<file path="config.mk">
export PLATFORM = asap7
export DESIGN_NAME = issue_scheduler_flat
export DESIGN_NICKNAME = d
export VERILOG_FILES = /design/src/rtl/issue_scheduler_if.sv /design/src/rtl/issue_scheduler.sv /design/src/flat_wrapper.sv
export SDC_FILE = /design/constraint.sdc
export NUM_CORES = 1
export LEC_CHECK = 0
export BUFFER_PORTS_ARGS = -buffer_cell BUFx4_ASAP7_75t_R
export CAP_MARGIN = 20
export CORE_MARGIN = 1.5
export CORE_UTILIZATION = 55
export CORNER = WC
export CTS_CLUSTER_DIAMETER = 25
export DETAILED_ROUTE_END_ITERATION = 8
export GPL_ROUTABILITY_DRIVEN = 0
export HOLD_SLACK_MARGIN = 6.0
export PLACE_DENSITY = 0.83
export SYNTH_ARGS = -nofsm -noshare
export SYNTH_HDL_FRONTEND = slang
export SYNTH_SLANG_ARGS = --single-unit
</file>
<file path="constraint.sdc">
# times in ps, capacitances in fF
create_clock -name is_clk -period 2230 [get_ports is_clk]
set_input_delay 111.5 -clock is_clk [delete_from_list [all_inputs] [get_ports is_clk]]
set_output_delay 111.5 -clock is_clk [all_outputs]
set_load 2 [all_outputs]
</file>
<file path="src/rtl/issue_scheduler_if.sv">
// Signal bundle between fetch, the dual-issue scheduler and the decode lanes.
interface issue_scheduler_if #(
  parameter int IWIDTH   = 32,
  parameter int PC_WIDTH = 32,
  parameter int CNT_W    = 16
);
  logic                is_i_valid;
  logic [IWIDTH-1:0]   is_i_instr_1;
  logic [IWIDTH-1:0]   is_i_instr_2;
  logic [PC_WIDTH-1:0] is_i_pc_1;
  logic                is_o_ready;
  logic                is_i_ex_ready;
  logic                is_i_flush;
  logic                is_o_valid_1;
  logic                is_o_valid_2;
  logic [IWIDTH-1:0]   is_o_instr_1;
  logic [IWIDTH-1:0]   is_o_instr_2;
  logic [PC_WIDTH-1:0] is_o_pc_1;
  logic [PC_WIDTH-1:0] is_o_pc_2;
  logic                is_o_split;
  logic [CNT_W-1:0]    is_o_dual_cnt;

  // scheduler side
  modport slave (
    input  is_i_valid, is_i_instr_1, is_i_instr_2, is_i_pc_1, is_i_ex_ready, is_i_flush,
    output is_o_ready, is_o_valid_1, is_o_valid_2, is_o_instr_1, is_o_instr_2,
           is_o_pc_1, is_o_pc_2, is_o_split, is_o_dual_cnt
  );

  // fetch / backend side
  modport master (
    output is_i_valid, is_i_instr_1, is_i_instr_2, is_i_pc_1, is_i_ex_ready, is_i_flush,
    input  is_o_ready, is_o_valid_1, is_o_valid_2, is_o_instr_1, is_o_instr_2,
           is_o_pc_1, is_o_pc_2, is_o_split, is_o_dual_cnt
  );
endinterface

</file>
<file path="src/rtl/issue_scheduler.sv">
// Dual-issue scheduler: buffers one fetched pair, issues it together or split
// over two cycles, inserts a one-cycle bubble on load-use, flushes on redirect.
module issue_scheduler #(
  parameter int IWIDTH   = 32,
  parameter int PC_WIDTH = 32,
  parameter int CNT_W    = 16
) (
  input logic              is_clk,
  input logic              is_rst,
  issue_scheduler_if.slave bus
);
  typedef enum logic [1:0] {EMPTY, FULL, SECOND} state_t;

  typedef struct packed {
    logic [4:0] dst;     // 0 means no destination
    logic [4:0] rs;
    logic [4:0] rt;
    logic       rt_src;  // rt is read as a source
    logic       mem;
    logic       ctrl;
    logic       load;
  } dec_t;

  function automatic dec_t decode(input logic [31:0] ins);
    dec_t       d;
    logic [5:0] op;
    op       = ins[31:26];
    d        = '0;
    d.rs     = ins[25:21];
    d.rt     = ins[20:16];
    if (op == 6'd0)                                    d.dst = ins[15:11];
    else if (op[5:3] == 3'b001 || op[5:3] == 3'b100)   d.dst = ins[20:16];
    d.rt_src = (op == 6'd0) || (op[5:3] == 3'b101) || (op == 6'd4) || (op == 6'd5);
    d.mem    = (op[5:4] == 2'b10);
    d.ctrl   = (op == 6'd2) || (op == 6'd3) || (op == 6'd4) || (op == 6'd5);
    d.load   = (op[5:3] == 3'b100);
    return d;
  endfunction

  // $0 is never a real dependency
  function automatic logic reads(input dec_t d, input logic [4:0] r);
    return (r != 5'd0) && ((d.rs == r) || (d.rt_src && (d.rt == r)));
  endfunction

  state_t              state, state_n;
  logic [IWIDTH-1:0]   i1_q, i2_q;
  logic [PC_WIDTH-1:0] pc_q;
  logic                ll_vld;
  logic [4:0]          ll_rt;
  logic [CNT_W-1:0]    cnt_q;

  dec_t       d1, d2;
  logic       pair_haz;
  logic       offer_1, offer_2, sel2, split, lu;
  logic       valid_1, valid_2, xfer, last_xfer, ready, accept;
  logic [4:0] ld_rt_n;

  assign d1 = decode(i1_q[31:0]);
  assign d2 = decode(i2_q[31:0]);

  // RAW, WAW, single memory port, branch unit only in lane 1
  assign pair_haz = reads(d2, d1.dst) ||
                    ((d1.dst != 5'd0) && (d1.dst == d2.dst)) ||
                    (d1.mem && d2.mem) || d2.ctrl;

  // what the buffered state offers this cycle, and whether it hits last_load
  always_comb begin
    offer_1 = 1'b0;
    offer_2 = 1'b0;
    sel2    = 1'b0;
    split   = 1'b0;
    lu      = 1'b0;
    case (state)
      FULL: begin
        offer_1 = 1'b1;
        offer_2 = ~pair_haz;
        split   = pair_haz;
        lu      = ll_vld & (reads(d1, ll_rt) | (~pair_haz & reads(d2, ll_rt)));
      end
      SECOND: begin
        offer_1 = 1'b1;
        sel2    = 1'b1;
        split   = 1'b1;
        lu      = ll_vld & reads(d2, ll_rt);
      end
      default: ;
    endcase
  end

  assign valid_1   = offer_1 & ~lu;
  assign valid_2   = offer_2 & ~lu;
  assign xfer      = valid_1 & bus.is_i_ex_ready;
  // the buffer frees up when its final instruction leaves
  assign last_xfer = xfer & ((state == SECOND) | ~pair_haz);
  assign ready     = is_rst & ~bus.is_i_flush & ((state == EMPTY) | last_xfer);
  assign accept    = bus.is_i_valid & ready;

  // next state; flush wins over everything
  always_comb begin
    state_n = state;
    if (bus.is_i_flush) state_n = EMPTY;
    else begin
      case (state)
        EMPTY:   if (accept) state_n = FULL;
        FULL:    if (xfer) state_n = pair_haz ? SECOND : (accept ? FULL : EMPTY);
        SECOND:  if (xfer) state_n = accept ? FULL : EMPTY;
        default: state_n = EMPTY;
      endcase
    end
  end

  // destination of a load leaving this cycle (0 when none)
  always_comb begin
    ld_rt_n = 5'd0;
    if (xfer) begin
      if (sel2) begin
        if (d2.load) ld_rt_n = d2.dst;
      end else if (d1.load) ld_rt_n = d1.dst;
      else if (valid_2 && d2.load) ld_rt_n = d2.dst;
    end
  end

  // state, pair buffer, last-load tracker and dual-issue counter
  always_ff @(posedge is_clk or negedge is_rst) begin
    if (!is_rst) begin
      state  <= EMPTY;
      i1_q   <= '0;
      i2_q   <= '0;
      pc_q   <= '0;
      ll_vld <= 1'b0;
      ll_rt  <= 5'd0;
      cnt_q  <= '0;
    end else begin
      state <= state_n;
      if (accept) begin
        i1_q <= bus.is_i_instr_1;
        i2_q <= bus.is_i_instr_2;
        pc_q <= bus.is_i_pc_1;
      end
      if (bus.is_i_flush) begin
        ll_vld <= 1'b0;
        ll_rt  <= 5'd0;
      end else if (bus.is_i_ex_ready) begin
        ll_vld <= (ld_rt_n != 5'd0);
        ll_rt  <= ld_rt_n;
      end
      if (!bus.is_i_flush && xfer && valid_2 && !(&cnt_q))
        cnt_q <= cnt_q + CNT_W'(1);
    end
  end

  assign bus.is_o_ready    = ready;
  assign bus.is_o_valid_1  = valid_1;
  assign bus.is_o_valid_2  = valid_2;
  assign bus.is_o_instr_1  = valid_1 ? (sel2 ? i2_q : i1_q) : '0;
  assign bus.is_o_pc_1     = valid_1 ? (sel2 ? pc_q + PC_WIDTH'(4) : pc_q) : '0;
  assign bus.is_o_instr_2  = valid_2 ? i2_q : '0;
  assign bus.is_o_pc_2     = valid_2 ? pc_q + PC_WIDTH'(4) : '0;
  assign bus.is_o_split    = split;
  assign bus.is_o_dual_cnt = cnt_q;
endmodule

</file>
<file path="src/flat_wrapper.sv">
// flat-port wrapper written by rule: the top's interface ports become plain ports
module issue_scheduler_flat 
#(
  parameter int IWIDTH   = 32,
  parameter int PC_WIDTH = 32,
  parameter int CNT_W    = 16
)
  (is_clk, is_rst, bus_is_i_valid, bus_is_i_instr_1, bus_is_i_instr_2, bus_is_i_pc_1, bus_is_i_ex_ready, bus_is_i_flush, bus_is_o_ready, bus_is_o_valid_1, bus_is_o_valid_2, bus_is_o_instr_1, bus_is_o_instr_2, bus_is_o_pc_1, bus_is_o_pc_2, bus_is_o_split, bus_is_o_dual_cnt);
  issue_scheduler_if #(.IWIDTH(IWIDTH), .PC_WIDTH(PC_WIDTH), .CNT_W(CNT_W)) bus_i ();
  input logic is_clk;
  input logic is_rst;
  input wire logic [$bits(bus_i.is_i_valid)-1:0] bus_is_i_valid;
  input wire logic [$bits(bus_i.is_i_instr_1)-1:0] bus_is_i_instr_1;
  input wire logic [$bits(bus_i.is_i_instr_2)-1:0] bus_is_i_instr_2;
  input wire logic [$bits(bus_i.is_i_pc_1)-1:0] bus_is_i_pc_1;
  input wire logic [$bits(bus_i.is_i_ex_ready)-1:0] bus_is_i_ex_ready;
  input wire logic [$bits(bus_i.is_i_flush)-1:0] bus_is_i_flush;
  output wire logic [$bits(bus_i.is_o_ready)-1:0] bus_is_o_ready;
  output wire logic [$bits(bus_i.is_o_valid_1)-1:0] bus_is_o_valid_1;
  output wire logic [$bits(bus_i.is_o_valid_2)-1:0] bus_is_o_valid_2;
  output wire logic [$bits(bus_i.is_o_instr_1)-1:0] bus_is_o_instr_1;
  output wire logic [$bits(bus_i.is_o_instr_2)-1:0] bus_is_o_instr_2;
  output wire logic [$bits(bus_i.is_o_pc_1)-1:0] bus_is_o_pc_1;
  output wire logic [$bits(bus_i.is_o_pc_2)-1:0] bus_is_o_pc_2;
  output wire logic [$bits(bus_i.is_o_split)-1:0] bus_is_o_split;
  output wire logic [$bits(bus_i.is_o_dual_cnt)-1:0] bus_is_o_dual_cnt;
  assign bus_i.is_i_valid = bus_is_i_valid;
  assign bus_i.is_i_instr_1 = bus_is_i_instr_1;
  assign bus_i.is_i_instr_2 = bus_is_i_instr_2;
  assign bus_i.is_i_pc_1 = bus_is_i_pc_1;
  assign bus_i.is_i_ex_ready = bus_is_i_ex_ready;
  assign bus_i.is_i_flush = bus_is_i_flush;
  assign bus_is_o_ready = bus_i.is_o_ready;
  assign bus_is_o_valid_1 = bus_i.is_o_valid_1;
  assign bus_is_o_valid_2 = bus_i.is_o_valid_2;
  assign bus_is_o_instr_1 = bus_i.is_o_instr_1;
  assign bus_is_o_instr_2 = bus_i.is_o_instr_2;
  assign bus_is_o_pc_1 = bus_i.is_o_pc_1;
  assign bus_is_o_pc_2 = bus_i.is_o_pc_2;
  assign bus_is_o_split = bus_i.is_o_split;
  assign bus_is_o_dual_cnt = bus_i.is_o_dual_cnt;
  issue_scheduler #(.IWIDTH(IWIDTH), .PC_WIDTH(PC_WIDTH), .CNT_W(CNT_W)) u_core (.is_clk(is_clk), .is_rst(is_rst), .bus(bus_i));
endmodule
</file>
==> flow_summary.ini, run 1 <==
[run_status]
status = finished clean

[layout]
final_nets = 1347
multi_input_area_um2 = 68.0
drive_gt1_share_pct = 45.9
area.growth.synth_to_final_pct = 25.9
final_cell_mix = BUFx4 (248), NAND2x1 (154), DFFASRHQNx1 (120), TIEHIx1 (120), OA21x2 (104)
final_core_util_pct = 70.2
final_common_cell = BUFx4
fillers = 1214
stdcell_count = 1369
regArea_um2 = 45.5
diodes = 0

[global_route]
overflow = 0
grt_pass1_wl_um = 4790
grt_max_degree = 84
track_usage_pct = 11.4
grt_pass1_vias = 8929

[setup_path]
critPathLaunchType = flop
startpoint = u_core.pc_q[2]$_DFFE_PN0P_
cp_top_family = simple AND/OR/NAND/NOR gates
worstPathRequired_ps = 2119
slowest_stage = DFFASRHQNx1
r2r_start = u_core.i1_q[30]$_DFFE_PN0P_
critPathKind = flop to output pin
crit_fanout = 9
slowest_delay_ps = 141
critical_path_arrival_ps = 1200
crit_chain = OR4x1 > OR5x1 > OR5x1 > OR5x1 > OR3x1 > OR2x2 > OR3x1 > OR4x1 > OR4x1 > XOR2x2 > AND2x4 > BUFx4
end_kind = output pin
path_buf_inv = 1

[timing]
worst_pin_slew_ps = 296
setup_tns_ps = 0
finalSetupViolCount = 0
period_minus_slack_ps = 1311
max_freq_mhz = 763
finClkSkew_ps = 9.70
rsz0062_at_grt = no
max-slew-margin-rel_pct = 7.43
min_period_over_period_pct = 58.8
holdWs_ps = 20.1
final_hold_viol_count = 0
final_max_slew_viol_count = 0

[placed_design]
port_buffers = 248
dpl.hpwl_um = 2360
dpl.cell_count = 1336

[clock_tree]
cts_max_level = 4
cts_tree = done
clk_pin_slew_ps = 25
cts-root-buf = BUFx4
cts_buffers = 17
cts_resized = 0
cts_buffer_depth = 2
clock_latency_ps = 125
cts.sinks = 120

[route]
drt_iter0_drc = 299
dr.pass1.iters = 4
remaining_drc_errors = 0
vias = 9798
avgRoutedWirePerCell_um = 2.27
avgViaCountPerCell = 7.16
drt_wl_total_um = 3110
ant_nets = 0

[yosys]
yosysWarnings = 1
ys_seq_elements = 120
syn_area_per_cell_um2 = 0.130
ys_types = 31
yosys.area.top_type = DFFASRHQNx1
ys_seq_area_share_pct = 36.6
synthesis.area_um2 = 124
synth_area_leaders = DFFASRHQNx1 (37%), NAND2x1 (11%), OA21x2 (8.5%)
yosysTopAreaCellShare_pct = 36.6
synth_cells = 956

[floorplan]
design.die.area_um2 = 325
start_util_pct = 55.8
row_count = 55
num_io_pins = 249
coreArea_um2 = 223
die_width_um = 18.0
die_h_um = 18.0

[worst_hold_path]
min_path_type = input pin to asynchronous set/reset pin

[power_and_ir_drop]
ir_worst_vdd_uv = 523
power_density_nw_per_um2 = 1270
total_leakage_power_nw = 1980
power_uw = 199

[job]
drv_cap = 0
[layer usage]
layer  track usage, %  wire length [um]  vias to the layer above
M1                  -                 -                     3643
M2               25.0              1030                     5271
M3               20.8              1400                      732
M4               6.91               510                      146
M5               4.12               171                        6
M6                  0                 1                        0
M7                  0                 0                        -
[state kept, by name, summed over array words and instances, names as in the netlist]
name,count
u_core.i1_q,32
u_core.state,2
u_core.i2_q,32
u_core.pc_q,32
u_core.ll_vld,1
u_core.bus.is_o_dual_cnt,16
u_core.ll_rt,5
[per-stage QoR]
step                setup WS (ps)  area, um2
detailed placement           1058        151
floorplan                    1161        130
finish                        919        157
global placement             1071        151
global route                  887        157
CTS                           923        157
[cells in the mapped netlist]
| cell type | number |
|---|---|
| BUFx6f | 1 |
| OAI21x1 | 24 |
| OA211x2 | 42 |
| BUFx3 | 1 |
| OA21x2 | 104 |
| OR3x1 | 45 |
| AOI211x1 | 1 |
| NAND3x1 | 5 |
| AO222x2 | 2 |
| AND2x2 | 61 |
| DFFASRHQNx1 | 120 |
| NAND2x1 | 154 |
| AND3x1 | 60 |
| AO211x2 | 2 |
| AO32x1 | 8 |
| TIEHIx1 | 1 |
| AND2x4 | 1 |
| INVx1 | 68 |
| XOR2x2 | 18 |
| AO21x1 | 25 |
| OR5x1 | 4 |
| NOR2x1 | 10 |
| OR4x1 | 14 |
| AOI21x1 | 4 |
| BUFx4f | 2 |
| AND4x1 | 12 |
| BUFx2 | 101 |
| OR2x2 | 13 |
| AND5x1 | 7 |
| XNOR2x2 | 44 |
| OAI22x1 | 2 |
[report_power, final]
group / total, mW / switching (mW) / internal, mW
combinational: 0.0759 / 0.0308 / 0.0435
clock: 0.0536 / 0.0245 / 0.0290
sequential: 0.0691 / 0.0132 / 0.0556
total: 0.199 / 0.0685 / 0.128
[area by class of cell]
type	instances	share of cell area (%)
Tap cell	110	2.05
Inverter	68	1.92
Timing Repair Buffer	257	16.7
Clock buffer	18	2.26
Sequential cell	120	29.1
Clock inverter	14	1.18
Tie cell	120	3.35
Multi-Input combinational cell	662	43.5
[cell families (layout without fill, tap and decap cells)]
| group | count (synthesis) | in the layout | share of synthesized area [%] |
|---|---|---|---|
| compound gates | 214 | 214 | 18.6 |
| xor+xnor | 62 | 62 | 8.00 |
| buf+inv | 173 | 357 | 8.69 |
| flops | 120 | 120 | 36.6 |
| other cells | 1 | 120 | 0.0352 |
| simple gates | 386 | 386 | 28.1 |
[worst paths after layout]
path | to | slack [ps] | cells after the start
max | bus_is_o_pc_1[31] | 919 | 12
min | u_core.i1_q[4]$_DFFE_PN0P_ | 20 | 2
max reg2reg | u_core.i2_q[15]$_DFFE_PN0P_ | 1140 | 12
min reg2reg | u_core.i1_q[13]$_DFFE_PN0P_ | 103 | 2
max in group asynchronous | u_core.i2_q[23]$_DFFE_PN0P_ | 2017 | 3
min in group is_clk | u_core.i2_q[3]$_DFFE_PN0P_ | 30 | 2
[timing repair]
action | in CTS | in global routing
hold endpoints to repair | 36 | 0
endpoints found under the setup margin | 0 | 0
setup buffers | 0 | 0
hold buffers | 1 | 0
Note: power is estimated with default switching activity, not from simulation.
==> run 2: changes to the inputs <==
==> constraint.sdc (replaced) <==
# times in ps, capacitances in fF
create_clock -name is_clk -period 1260 [get_ports is_clk]
set_input_delay 63 -clock is_clk [delete_from_list [all_inputs] [get_ports is_clk]]
set_output_delay 63 -clock is_clk [all_outputs]
set_load 2 [all_outputs]
==> run 2 against run 1 <==
Cell count grew 12%. Design area is 7.8% higher. Wire length grew 9.5%. Sequential power rose by 77%. Sequential share of layout area shrank 2.1 points. Sequential cell count did not move. Die area stayed put. Largest power group unchanged.
==> flow_summary.ini, run 2 (synthesized netlist as in run 1, its figures left out) <==
[run_status]
status = finished clean

[layout]
area.growth.synth_to_final_pct = 35.7
final_common_cell = BUFx4
drive_gt1_share_pct = 52.2
final_nets = 1509
stdcell_count = 1531
final_cell_mix = BUFx4 (248), BUFx2 (165), NAND2x1 (154)
diodes = 0
largestRegisters = u_core.i1_q: 32 flops, u_core.i2_q: 32 flops, u_core.pc_q: 32 flops

[setup_path]
r2r_start = u_core.i1_q[30]$_DFFE_PN0P_
r2r_cells = 11
crit_fanout = 9
critPathLaunchType = flop
ff2ff_setup_slack_ps = 274
end_kind = output pin
worstPathRequired_ps = 1197
critical_path_arrival_ps = 1172
critPathKind = flop to output pin
r2r_end = u_core.bus.is_o_dual_cnt[14]$_DFFE_PN0P_

[timing]
final_hold_viol_count = 0
max_freq_mhz = 809
worst_pin_slew_ps = 293
final.setup.worst_slack_ps = 24.5
holdWs_ps = 12.2
period_minus_slack_ps = 1235
final_max_slew_viol_count = 0
finClkSkew_ps = 9.54
max-slew-margin-rel_pct = 8.55
min_period_over_period_pct = 98.1
finalSetupViolCount = 0

[route]
avgRoutedWirePerCell_um = 2.23
drt_wl_total_um = 3410
dr.pass1.iters = 4
avgViaCountPerCell = 6.98
ant_nets = 0
vias = 10700
drt_iter0_drc = 258
remaining_drc_errors = 0

[global_route]
grt_pass1_vias = 9596
track_usage_pct = 12.0
grt_pass1_wl_um = 5040
overflow = 0
grt_max_degree = 89

[placed_design]
dpl.cell_count = 1336
port_buffers = 248
dpl.hpwl_um = 2350
dp_slack_ps = 134

[worst_hold_path]
min_from = bus_is_i_instr_1[11]
hold_end = u_core.i1_q[11]$_DFFE_PN0P_
min_path_type = input pin to flop
hold_depth = 3

[clock_tree]
cts_max_level = 4
clk_pin_slew_ps = 24
cts_buffer_depth = 2
cts_tree = done
cts.sinks = 120
clock_latency_ps = 125
cts_buffers = 17
cts-root-buf = BUFx4

[power_and_ir_drop]
total_leakage_power_nw = 2140
power_density_nw_per_um2 = 2140
ir_worst_vdd_uv = 993

[floorplan]
row_count = 55
die_h_um = 18.0
design.die.area_um2 = 325
coreArea_um2 = 223
num_io_pins = 249
start_util_pct = 55.8
die_width_um = 18.0

[job]
drv_cap = 0
-- run 2: what timing repair did --
item / CTS / global route
setup endpoints to repair: 1 / 2
hold buffers: 101 / 56
setup buffers: 1 / 5
hold endpoints to repair: 137 / 56
gates cloned: 0 / 0
-- run 2: cell type report --
cell class	instances	area (um2)
Sequential cell	120	45.5
Clock inverter	13	2.00
Multi-Input combinational cell	662	68.1
Clock buffer	19	3.65
Inverter	68	3.00
Tap cell	110	3.21
Fill cell	1044	54.1
Timing Repair Buffer	419	38.2
Tie cell	120	5.25
-- run 2: worst max path at each step --
stage	start	endpoint	depth (start not counted)
3_5_place_dp	u_core.pc_q[2]$_DFFE_PN0P_	bus_is_o_pc_1[31]	12
3_3_place_gp	u_core.pc_q[2]$_DFFE_PN0P_	bus_is_o_pc_1[31]	12
2_1_floorplan	u_core.pc_q[3]$_DFFE_PN0P_	bus_is_o_pc_1[31]	14
6_report	u_core.pc_q[3]$_DFFE_PN0P_	bus_is_o_pc_1[31]	12
4_1_cts	u_core.pc_q[3]$_DFFE_PN0P_	bus_is_o_pc_1[31]	12
5_1_grt	u_core.pc_q[3]$_DFFE_PN0P_	bus_is_o_pc_1[31]	12
-- run 2: routing by layer --
| layer | global-route usage [%] | wire, um | vias to the layer above |
|---|---|---|---|
| M7 | 0 | 0 | - |
| M6 | 0 | 0 | 0 |
| M5 | 3.49 | 142 | 2 |
| M4 | 5.69 | 513 | 153 |
| M3 | 23.6 | 1660 | 910 |
| M2 | 26.2 | 1100 | 5654 |
| M1 | - | - | 3967 |
-- run 2: worst max-delay path: stages (launching register included) --
cell and delay, ps:
DFFASRHQNx1 123, OR4x2 103, OR5x1 103, OR5x1 107, OR5x1 104, OR3x1 72
OR2x2 56, OR3x1 85, OR4x2 99, OR4x1 72, XOR2x2 58, AND2x4 27
BUFx4 35
-- run 2: where the power goes --
group / internal (mW) / switching [mW] / leakage [nW]
Clock: 0.0523 / 0.0438 / 98.2
Sequential: 0.0983 / 0.0231 / 313
Combinational: 0.0827 / 0.0583 / 1730
-- run 2: through the flow --
| stage | setup TNS, ps | util (%) | power (mW) | instance area, um2 |
|---|---|---|---|---|
| after detailed placement | 0 | 67.8 | 0.256 | 151 |
| after global routing | -3.88 | 75.7 | 0.371 | 169 |
| final | 0 | 75.7 | 0.361 | 169 |
| after CTS | 0 | 73.7 | 0.356 | 164 |
| after floorplan | 0 | - | 0.221 | 130 |
| after global placement | 0 | 67.8 | 0.255 | 151 |
